--- config.mk ---
export PLATFORM = asap7
export DESIGN_NAME = framebuffer_writer
export DESIGN_NICKNAME = d
export VERILOG_FILES = /design/src/rtl/framebuffer_writer.sv
export SDC_FILE = /design/constraint.sdc
export NUM_CORES = 1
export LEC_CHECK = 0
export CORE_ASPECT_RATIO = 1.2
export CORE_UTILIZATION = 50
export CORNER = TC
export CTS_BUF_LIST = BUFx4_ASAP7_75t_R
export DETAILED_ROUTE_END_ITERATION = 8
export DONT_BUFFER_PORTS = 1
export GPL_TIMING_DRIVEN = 0
export PLACE_DENSITY = 0.73
export SYNTH_ARGS = -nofsm -noshare
export SYNTH_HDL_FRONTEND = slang
export SYNTH_SLANG_ARGS = --single-unit
export TNS_END_PERCENT = 50
--- constraint.sdc ---
# times in ps, capacitances in fF
create_clock -name clk -period 560 [get_ports clk]
set_clock_uncertainty 15 [all_clocks]
set_input_delay 112 -clock clk [delete_from_list [all_inputs] [get_ports clk]]
set_output_delay 112 -clock clk [all_outputs]
set_load 1 [all_outputs]
--- src/rtl/framebuffer_writer.sv ---
// framebuffer_writer: double-buffered pixel sink, swaps with scanout at vblank.
// Optional back-buffer clear to BG_COLOR is built in when FB_CLEAR_EN is defined.
module framebuffer_writer #(
   parameter int                 BUFFER_WIDTH  = 160,
   parameter int                 BUFFER_HEIGHT = 120,
   parameter int                 COLOR_W       = 12,
   parameter logic [COLOR_W-1:0] BG_COLOR      = 12'h000,
   parameter int                 X_W           = $clog2(BUFFER_WIDTH),
   parameter int                 Y_W           = $clog2(BUFFER_HEIGHT),
   parameter int                 ADDR_W        = $clog2(BUFFER_WIDTH*BUFFER_HEIGHT)
) (
   input  logic               clk,
   input  logic               rstn,
   input  logic               pixel_s_valid,
   output logic               pixel_s_ready,
   input  logic [COLOR_W-1:0] pixel_s_color,
   input  logic [X_W-1:0]     pixel_s_x,
   input  logic [Y_W-1:0]     pixel_s_y,
   input  logic               pixel_s_last,
   output logic               fb_we,
   output logic               fb_buf,
   output logic [ADDR_W-1:0]  fb_addr,
   output logic [COLOR_W-1:0] fb_wdata,
   input  logic               vblank,
   output logic               front_buf,
   output logic               frame_done,
   output logic [15:0]        drop_count
);

   localparam int NPIX = BUFFER_WIDTH * BUFFER_HEIGHT;

   typedef enum logic [1:0] {
      CLEAR     = 2'd0,
      DRAW      = 2'd1,
      WAIT_SWAP = 2'd2
   } state_t;

`ifdef FB_CLEAR_EN
   localparam state_t RESUME = CLEAR;
`else
   localparam state_t RESUME = DRAW;
`endif

   state_t               state;
   state_t               state_d;
   logic                 ready_q;
   logic                 we_q;
   logic                 we_d;
   logic [ADDR_W-1:0]    addr_q;
   logic [ADDR_W-1:0]    addr_d;
   logic [COLOR_W-1:0]   wdata_q;
   logic [COLOR_W-1:0]   wdata_d;
   logic                 front_q;
   logic                 front_d;
   logic                 done_q;
   logic                 done_d;
   logic [15:0]          drop_q;
   logic [15:0]          drop_d;
   logic                 hs;
   logic                 in_range;
   logic [ADDR_W-1:0]    lin_addr;
`ifdef FB_CLEAR_EN
   logic [ADDR_W:0]      clr_cnt;
   logic [ADDR_W:0]      clr_cnt_d;
`endif

   assign pixel_s_ready = ready_q;
   assign fb_we         = we_q;
   assign fb_addr       = addr_q;
   assign fb_wdata      = wdata_q;
   assign front_buf     = front_q;
   assign fb_buf        = ~front_q;
   assign frame_done    = done_q;
   assign drop_count    = drop_q;

   assign hs = pixel_s_valid && ready_q;

   // range check is done at full width before the address is formed
   assign in_range = (32'(pixel_s_x) < BUFFER_WIDTH)
                  && (32'(pixel_s_y) < BUFFER_HEIGHT);

   // only used when in range, so the modular ADDR_W result is exact
   assign lin_addr = ADDR_W'(pixel_s_y) * ADDR_W'(BUFFER_WIDTH)
                   + ADDR_W'(pixel_s_x);

   // state register
   always_ff @(posedge clk or negedge rstn) begin
      if (!rstn) begin
         state <= RESUME;
      end else begin
         state <= state_d;
      end
   end

   // next state and next values of the registered outputs
   always_comb begin
      state_d = state;
      we_d    = 1'b0;
      addr_d  = addr_q;
      wdata_d = wdata_q;
      front_d = front_q;
      done_d  = 1'b0;
      drop_d  = drop_q;
`ifdef FB_CLEAR_EN
      clr_cnt_d = '0;
`endif
      unique case (state)
`ifdef FB_CLEAR_EN
         CLEAR: begin
            if (clr_cnt == (ADDR_W+1)'(NPIX)) begin
               state_d = DRAW;
            end else begin
               we_d      = 1'b1;
               addr_d    = clr_cnt[ADDR_W-1:0];
               wdata_d   = BG_COLOR;
               clr_cnt_d = clr_cnt + (ADDR_W+1)'(1);
            end
         end
`endif
         DRAW: begin
            if (hs) begin
               if (in_range) begin
                  we_d    = 1'b1;
                  addr_d  = lin_addr;
                  wdata_d = pixel_s_color;
               end else if (drop_q != 16'hFFFF) begin
                  drop_d = drop_q + 16'd1;
               end
               if (pixel_s_last) begin
                  state_d = WAIT_SWAP;
               end
            end
         end
         WAIT_SWAP: begin
            if (vblank) begin
               state_d = RESUME;
               front_d = ~front_q;
               done_d  = 1'b1;
            end
         end
         default: begin
            state_d = RESUME;
         end
      endcase
   end

   // registered outputs; ready follows the state being entered
   always_ff @(posedge clk or negedge rstn) begin
      if (!rstn) begin
         ready_q <= 1'b0;
         we_q    <= 1'b0;
         addr_q  <= '0;
         wdata_q <= '0;
         front_q <= 1'b0;
         done_q  <= 1'b0;
         drop_q  <= '0;
      end else begin
         ready_q <= (state_d == DRAW);
         we_q    <= we_d;
         addr_q  <= addr_d;
         wdata_q <= wdata_d;
         front_q <= front_d;
         done_q  <= done_d;
         drop_q  <= drop_d;
      end
   end

`ifdef FB_CLEAR_EN
   // clear address counter, idle at zero outside CLEAR
   always_ff @(posedge clk or negedge rstn) begin
      if (!rstn) begin
         clr_cnt <= '0;
      end else begin
         clr_cnt <= clr_cnt_d;
      end
   end
`endif

endmodule

==> results of run 1 <==
==> logic make-up after synthesis <==
family	Yosys count	synth area share
compound gates	58	0.159
simple gates	79	0.185
other cells	1	0.00107
buf+inv	72	0.0859
xor+xnor	22	0.0884
flops	49	0.454
fa+ha+maj	6	0.0264
==> report_power, final <==
part | internal, mW | total [mW] | switching, mW
clock | 0.0168 | 0.0459 | 0.0291
combinational | 0.0438 | 0.0932 | 0.0494
sequential | 0.123 | 0.136 | 0.0131
total | 0.183 | 0.275 | 0.0915
==> critical path, cell delays in order <==
cell	delay [ps]
BUFx2	28
AND2x2	30
AND2x2	22
INVx1	10
FAx1	54
MAJx2	38
AND2x2	19
OA21x2	23
NOR3x1	14
OR4x1	42
INVx1	17
FAx1	46
NAND2x1	19
OA21x2	23
==> area by class of cell <==
cell class / instances / area share
Multi-Input combinational cell: 165 / 0.411
Sequential cell: 49 / 0.407
Inverter: 61 / 0.0590
Tie cell: 49 / 0.0469
Tap cell: 72 / 0.0459
Buffer: 11 / 0.0179
Clock buffer: 5 / 0.0112
Clock inverter: 1 / 0.00128
==> flip-flops by register name (all words and copies together) (netlist names) <==
name           count
drop_count        16
fb_addr           15
fb_wdata          12
state              2
fb_we              1
frame_done         1
front_buf          1
pixel_s_ready      1
==> cell usage after synthesis (3+ instances only) <==
library cell   n  area share
AND2x2        16       0.034
NAND2x1        9       0.019
XNOR2x2       13       0.051
BUFx2         10       0.018
OA211x2        3      0.0086
DFFASRHQNx1   49        0.45
XOR2x2         3       0.012
OR4x2          4       0.011
OAI21x1        7       0.020
INVx1         60       0.064
AO31x2         4       0.023
FAx1           4       0.020
OR3x1         13       0.028
AND3x1        23       0.049
XNOR2x1        6       0.026
AO21x1        25       0.053
OA21x2        13       0.032
==> metal layers <==
metal	share of wire	vias to the layer above	wire, um	global-route usage
M2	0.29	1379	203	0.127
M1	-	961	-	-
M3	0.51	149	350	0.154
M7	0	-	0	0
M5	0.083	0	57	0.0318
M4	0.11	59	77	0.0331
M6	0	0	0	0
==> cell usage in the layout, fill, tap and decap left out, types with 5 or more instances in the layout <==
master | netlist | layout
INVx1 | 60 | 60
DFFASRHQNx1 | 49 | 49
TIEHIx1 | 1 | 49
AO21x1 | 25 | 25
AND3x1 | 23 | 23
AND2x2 | 16 | 16
OR3x1 | 13 | 13
XNOR2x2 | 13 | 13
OA21x2 | 13 | 13
BUFx2 | 10 | 10
NAND2x1 | 9 | 9
OAI21x1 | 7 | 7
XNOR2x1 | 6 | 6
BUFx4 | 0 | 5
==> how the worst max path moves through the flow <==
stage,start,slack [ps],depth (start not counted),to
finish,pixel_s_y[2],86,14,fb_addr[13]
global route,pixel_s_y[2],72,12,fb_addr[13]
CTS,pixel_s_y[2],87,14,fb_addr[13]
detailed placement,pixel_s_y[2],27,14,fb_addr[13]
global placement,pixel_s_y[2],29,14,fb_addr[13]
floorplan,pixel_s_y[2],51,14,fb_addr[13]
==> flow_summary_export.csv, run 1 <==
group,metric,value,unit
routing,wl_per_cell,1.67,um
final_layout,drive_above_1_share,0.243,
grt,grt_pass1_vias,2472,
yosys,synth_seq_cells,49,
routing,dr.pass1.iters,3,
sta,rsz0062_at_grt,"no",
floorplanning,die_w,10.3,um
placement,place_area,45.1,um^2
grt,track_usage,0.0709,
worst_setup_path,worstPathRequired,584,ps
final_layout,n_fill_cell,457,
worst_setup_path,reg2reg_from,"drop_count[6]",
final_layout,final-seq-area,18.6,um^2
final_layout,syn2layout_area_growth,11.6,%
run_status,outcome,"completed",
floorplanning,start_util,0.513,
clock_tree,cts_resized,0,
pwr,p_total,275,uW
placement,post-place-cells,407,
grt,grt_remaining_overflow,0,
placement,port_buffers,0,
final_layout,fin_util,0.573,
clock_tree,hold_buffers,0,
floorplanning,core,79.8,um^2
grt,grt_pass1_wl,1100,um
floorplanning,ios,80,
clock_tree,cts_made_buffers,5,
job,drv_cap,0,
final_layout,fin_area,45.7,um^2
clock_tree,clock_sinks,49,
worst_setup_path,r2r_slack,208,ps
sta,min_period,474,ps
worst_setup_path,cp_max_fo,9,
worst_setup_path,worstPathArrival,498,ps
yosys,async_flop_share,1.00,
floorplanning,die_area,122,um^2
final_layout,antenna_cells,0,
clock_tree,cts_root_buf,"BUFx4",
routing,drt-initial-drc-count,99,
final_layout,finalNetCount,378,
clock_tree,cts_tree,"built",
clock_tree,clk_latency,56,ps
routing,via_per_inst,6.17,
pwr,p_leak,28.6,nW
floorplanning,fp-row-count,36,
clock_tree,cts_setup_buffers,0,
sta,finalHoldViolations,0,
sta,tightestPinTransition,105,ps
routing,via_count,2548,
worst_setup_path,r2r_cells,6,
final_layout,multi_input_area,18.8,um^2
clock_tree,cts.reportedPaths.clkPinSlew,24,ps
sta,max_slew_margin,0.673,
yosys,ys_seq_area_frac,0.454,
yosys,synthCells,287,
sta,fmax,2.11,GHz
pwr,vdd_drop_max,0.00153,V
yosys,synth_area,40.9,um^2
sta,holdWs,13.5,ps
routing,route.detailed.drc,0,
yosys,avgSynthCellArea,0.143,um^2
floorplanning,die_h,11.9,um
clock_tree,clockBufferDepth,2,
routing,ant_nets,0,
routing,totalWireLength,689,um
worst_hold_path,hold_path_class,"in -> async",
sta,tns,0,ps
final_layout,fin_cells,413,
sta,slew_violations,0,
yosys,synth_cell_types,33,
sta,fin_crit_sh,0.846,
placement,gp_congestion,0.536,
yosys,yosysWarnings,1,
grt,grt_max_degree,50,
placement,hpwl,558,um
sta,fin_ws,86.2,ps
worst_setup_path,endpoint_kind,"register",
yosys,synthFlopType,"DFFASRHQNx1",
worst_setup_path,rr_endpoint,"drop_count[4]",
sta,setup_violations,0,
clock_tree,h-tree-depth,2,
worst_setup_path,startpoint_type,"input pin",
pwr,p_per_area,6010,nW/um^2
placement,pre_cts_ws,27.4,ps
worst_setup_path,critical_path_class,"in -> reg",
No activity file was read; power rests on OpenSTA's default activity.
==> run 2: changes to the inputs <==
PLACE_DENSITY = 0.75   (was 0.73)
clock period = 405 ps   (was 560 ps; I/O delays follow)
==> run 2 against run 1 <==
Clock power increased by 58%. Non-clock buffer count increased by 6. Sequential share of layout area decreased by 1.1 points. Cell area increased by 2.7%. Global-route usage increased by 0.19 points. Via count decreased by 0.12%. Final cell count increased by 1.9%. Total power increased by 44%. Highest routed layer unchanged.
==> flow_summary_export.csv, run 2 (synthesis results as in run 1) <==
group,metric,value,unit
routing,ant_nets,0,
grt,grt_max_degree,50,
final_layout,layout_commonest_cell,"INVx1",
worst_setup_path,startpoint_type,"input pin",
placement,gp_congestion,0.547,
worst_setup_path,critical_path_class,"in -> reg",
final_layout,largest_register_ffs,16,
floorplanning,die_area,122,um^2
worst_setup_path,r2r_slack,50,ps
clock_tree,cts_made_buffers,5,
placement,hpwl,562,um
placement,port_buffers,0,
routing,via_count,2545,
clock_tree,clk_latency,57,ps
routing,route.detailed.drc,0,
pwr,p_leak,30.6,nW
worst_setup_path,crit_family,"adder cells",
worst_hold_path,hold_path_depth,1,
clock_tree,cts.reportedPaths.clkPinSlew,26,ps
worst_setup_path,crit_slowest_cell,"FAx1",
worst_setup_path,endpoint_kind,"register",
sta,setup_violations,0,
sta,tightestPinTransition,210,ps
final_layout,drive_above_1_share,0.266,
grt,grt_remaining_overflow,0,
final_layout,finalNetCount,384,
floorplanning,core,79.8,um^2
final_layout,syn2layout_area_growth,14.6,%
worst_hold_path,hold_path_class,"in -> reg",
sta,rsz0062_at_grt,"no",
worst_setup_path,r2r_cells,6,
routing,drt-initial-drc-count,54,
grt,grt_pass1_vias,2551,
sta,finalHoldViolations,0,
grt,track_usage,0.0728,
clock_tree,cts_tree,"built",
final_layout,n_fill_cell,441,
grt,grt_pass1_wl,1130,um
floorplanning,fp-row-count,36,
placement,place_area,45.5,um^2
worst_setup_path,worstPathArrival,422,ps
clock_tree,clock_sinks,49,
floorplanning,die_w,10.3,um
final_layout,fin_area,46.9,um^2
pwr,p_per_area,8410,nW/um^2
sta,fmax,2.52,GHz
floorplanning,start_util,0.513,
sta,slew_violations,0,
sta,fin_crit_sh,0.978,
job,drv_cap,0,
floorplanning,die_h,11.9,um
worst_setup_path,worstPathRequired,430,ps
routing,via_per_inst,6.05,
clock_tree,cts_root_buf,"BUFx4",
sta,max_slew_margin,0.343,
sta,min_period,396,ps
worst_setup_path,worstPathCellList,"XOR2x2, AND2x4, INVx3, FAx1, MAJx2, AND2x2, OA21x2, NOR3x1, OR4x1, INVx2, FAx1, NAND2x1, OA21x2",
worst_setup_path,cp_slowest_stage_delay,48,ps
routing,wl_per_cell,1.67,um
routing,totalWireLength,701,um
worst_setup_path,cp.depth,13,
floorplanning,ios,80,
pwr,vdd_drop_max,0.00217,V
sta,holdWs,7.32,ps
clock_tree,clockBufferDepth,2,
clock_tree,h-tree-depth,2,
final_layout,antenna_cells,0,
routing,dr.pass1.iters,2,
final_layout,most-common-layout-cells,"INVx1, DFFASRHQNx1, TIEHIx1",
placement,pre_cts_ws,-85.6,ps
sta,fin_ws,8.78,ps
run_status,outcome,"completed",
worst_setup_path,cp_max_fo,7,
worst_setup_path,crit_buf_inv,2,
run 2: changes by cell type in the layout (fill, tap and decap cells not counted), moves of 2 or more:
cell,before,now
AND2x2,16,14
AND2x4,0,2
BUFx12f,0,2
BUFx3,1,6
INVx1,60,58
INVx3,1,3
run 2: per-layer routing:
layer / track usage / vias up / wire, um
M1: - / 978 / -
M2: 0.137 / 1381 / 208
M3: 0.161 / 136 / 367
M4: 0.0248 / 50 / 73
M5: 0.0311 / 0 / 51
M6: 0 / 0 / 0
M7: 0 / - / 0
run 2: final cells by class:
| class | instances | area [um^2] | share of cell area |
|---|---|---|---|
| clock buffers | 6 | 0.612 | 0.0131 |
| flip-flops and latches | 49 | 18.6 | 0.396 |
| clock inverters | 2 | 0.131 | 0.00280 |
| tie cells | 49 | 2.14 | 0.0457 |
| multi-input cells | 165 | 18.9 | 0.403 |
| inverters | 61 | 2.74 | 0.0584 |
| plain buffers | 11 | 1.20 | 0.0255 |
| repair buffers | 6 | 0.510 | 0.0109 |
| well taps | 72 | 2.10 | 0.0447 |
run 2: worst paths after layout:
path                                   to      startpoint
setup / recovery              fb_addr[13]    pixel_s_y[1]
hold / removal                 frame_done          vblank
setup reg to reg            drop_count[4]   drop_count[1]
hold reg to reg            drop_count[15]  drop_count[15]
max in group asynchronous        state[0]            rstn
min in group asynchronous       front_buf            rstn
run 2: stage by stage:
stage          total power, mW  instances   util  setup TNS (ps)
2_1_floorplan            0.307        335      -            -102
3_3_place_gp             0.321        407  0.570            -139
3_5_place_dp             0.323        407  0.570            -141
4_1_cts                  0.397        420  0.587           -4.52
5_1_grt                  0.410        421  0.588               0
6_report                 0.394        421  0.588               0
run 2: timing repair:
action                                  CTS  global route
endpoints found under the setup margin    1             1
pin swaps                                10             3
gates resized for setup                   3             1
setup buffers                             4             1
hold buffers                              1             0
hold endpoints to repair                 49             0
run 2: report_power, final:
group          internal [mW]  switching [mW]
sequential             0.170          0.0176
clock                 0.0285          0.0439
combinational         0.0633          0.0717
total                  0.261           0.133
==> run 3: changes to the inputs <==
CORE_ASPECT_RATIO = unset   (was 1.2)
==> run 3 against run 2 <==
Core utilization is 0.82 points lower. Worst setup slack worse by 9.7 ps. Worst hold slack better by 1.3 ps. Non-clock buffer count is 2 higher. Register-to-register slack hardly changed. Clock power is 12% lower. Largest cell class unchanged. Flip-flop and latch count stayed put. Total power is 1.9% lower. The flow now finishes with violations (setup timing). Sequential power hardly changed. Die area is 0.11% lower. Critical endpoint unchanged. Cell area is 0.68% lower.
==> flow_summary_export.csv, run 3 (synthesis results as in run 1) <==
group,metric,value,unit
placement,hpwl,563,um
pwr,p_total,387,uW
routing,routed-wl-m3,365,um
floorplanning,fp-row-count,33,
routing,dr.max_layer_used,"M5",
floorplanning,ios,80,
routing,dr.pass1.iters,2,
final_layout,syn2layout_area_growth,13.9,%
final_layout,layout_commonest_cell,"INVx1",
final_layout,n_fill_cell,451,
floorplanning,die_h,11.0,um
routing,via_count,2576,
worst_setup_path,worstPathRequired,431,ps
run_status,violations,"setup timing",
final_layout,finalNetCount,386,
sta,rsz0062_at_grt,"yes",
worst_setup_path,crit_buf_inv,4,
sta,fin_ws,-0.893,ps
clock_tree,cts.reportedPaths.clkPinSlew,25,ps
job,drv_cap,0,
routing,totalWireLength,713,um
sta,fmax,2.46,GHz
run_status,outcome,"finished with violations",
clock_tree,clockBufferDepth,2,
sta,holdWs,8.66,ps
sta,setup_violations,1,
clock_tree,cts_tree,"built",
worst_setup_path,crit_family,"simple AND/OR/NAND/NOR gates",
clock_tree,clk_latency,56,ps
routing,wl_m2,225,um
routing,wl_per_cell,1.72,um
grt,grt_pass1_wl,1190,um
worst_setup_path,cp_max_fo,4,
clock_tree,cts_made_buffers,5,
clock_tree,cts_root_buf,"BUFx4",
worst_setup_path,endpoint_kind,"register",
floorplanning,core,80.4,um^2
pwr,p_leak,30.4,nW
routing,route.detailed.drc,0,
floorplanning,die_area,122,um^2
worst_setup_path,cp_slowest_stage_delay,47,ps
routing,via_per_inst,6.21,
worst_setup_path,worstPathArrival,432,ps
worst_setup_path,startpoint_type,"input pin",
final_layout,largest_register_ffs,16,
final_layout,fin_util,0.580,
worst_setup_path,worstPathCellList,"BUFx12f, AND2x4, AND2x4, INVx3, FAx1, BUFx3, OR3x1, AO21x1, AOI21x1, NOR3x1, OR4x1, INVx2, FAx1, NAND2x1, OA21x2",
final_layout,drive_above_1_share,0.266,
routing,ant_nets,0,
routing,drt-initial-drc-count,43,
clock_tree,clock_sinks,49,
floorplanning,start_util,0.509,
grt,grt_pass1_vias,2533,
grt,grt_max_degree,50,
clock_tree,h-tree-depth,2,
placement,port_buffers,0,
grt,grt_remaining_overflow,0,
sta,max_slew_margin,0.346,
sta,fin_crit_sh,1.00,
worst_setup_path,critical_path_class,"in -> reg",
floorplanning,die_w,11.0,um
sta,min_period,406,ps
routing,dr_wl_m4,69,um
pwr,vdd_drop_max,0.00245,V
final_layout,antenna_cells,0,
sta,tightestPinTransition,209,ps
worst_hold_path,hold_path_class,"in -> reg",
sta,slew_violations,0,
grt,track_usage,0.0745,
pwr,p_per_area,8300,nW/um^2
worst_setup_path,crit_slowest_cell,"FAx1",
placement,gp_congestion,0.520,
sta,finalHoldViolations,0,
sta,tns,-0.893,ps
final_layout,most-common-layout-cells,"INVx1, DFFASRHQNx1, TIEHIx1",
## run 3: worst paths after layout
check	from	end	slack (ps)	cells after the start
min in group asynchronous	rstn	drop_count[9]	48	1
max in group asynchronous	rstn	state[0]	238	1
worst min register to register	drop_count[15]	drop_count[15]	44	1
worst max register to register	drop_count[6]	drop_count[4]	51	6
worst min-delay path	vblank	frame_done	9	1
worst max-delay path	pixel_s_y[2]	fb_addr[13]	-0.9	15
## run 3: per-layer routing
layer  vias up  track usage
M1         979            -
M2        1380        0.145
M3         160        0.163
M4          57       0.0263
M5           0       0.0297
M6           0            0
M7           -            0
## run 3: worst register-to-register path: stages (launching register included)
cell	delay (ps)
DFFASRHQNx1	79
OR4x2	59
OR3x1	38
OR4x2	57
NAND3x2	31
OR5x1	35
XNOR2x1	23
## run 3: power by group
part	internal [mW]	switching (mW)	total, mW
logic	0.0634	0.0723	0.136
clock network	0.0232	0.0404	0.0637
registers	0.170	0.0178	0.187
## run 3: final cells by class
class                   instances  area, um^2  area share
plain buffers                  11        1.05      0.0225
clock buffers                   5       0.510      0.0110
multi-input cells             165        18.9       0.406
repair buffers                  8       0.685      0.0147
inverters                      61        2.74      0.0588
clock inverters                 1      0.0583     0.00125
well taps                      66        1.92      0.0413
tie cells                      49        2.14      0.0460
flip-flops and latches         49        18.6       0.399
## run 3: through the flow
step | cells | instance area, um^2 | worst slack (ps)
after global placement | 401 | 45.3 | -83.4
after CTS | 414 | 46.5 | -2.40
after floorplan | 335 | 43.4 | -63.9
final | 415 | 46.6 | -0.893
after detailed placement | 401 | 45.3 | -86.7
after global routing | 415 | 46.6 | -15.2
## run 3: what timing repair did
| item | CTS | global route |
|---|---|---|
| hold buffers | 1 | 0 |
| endpoints found under the hold margin | 49 | 0 |
| gates resized for setup | 1 | 1 |
| pin swaps | 12 | 3 |
| setup buffers | 6 | 1 |
| endpoints found under the setup margin | 2 | 1 |
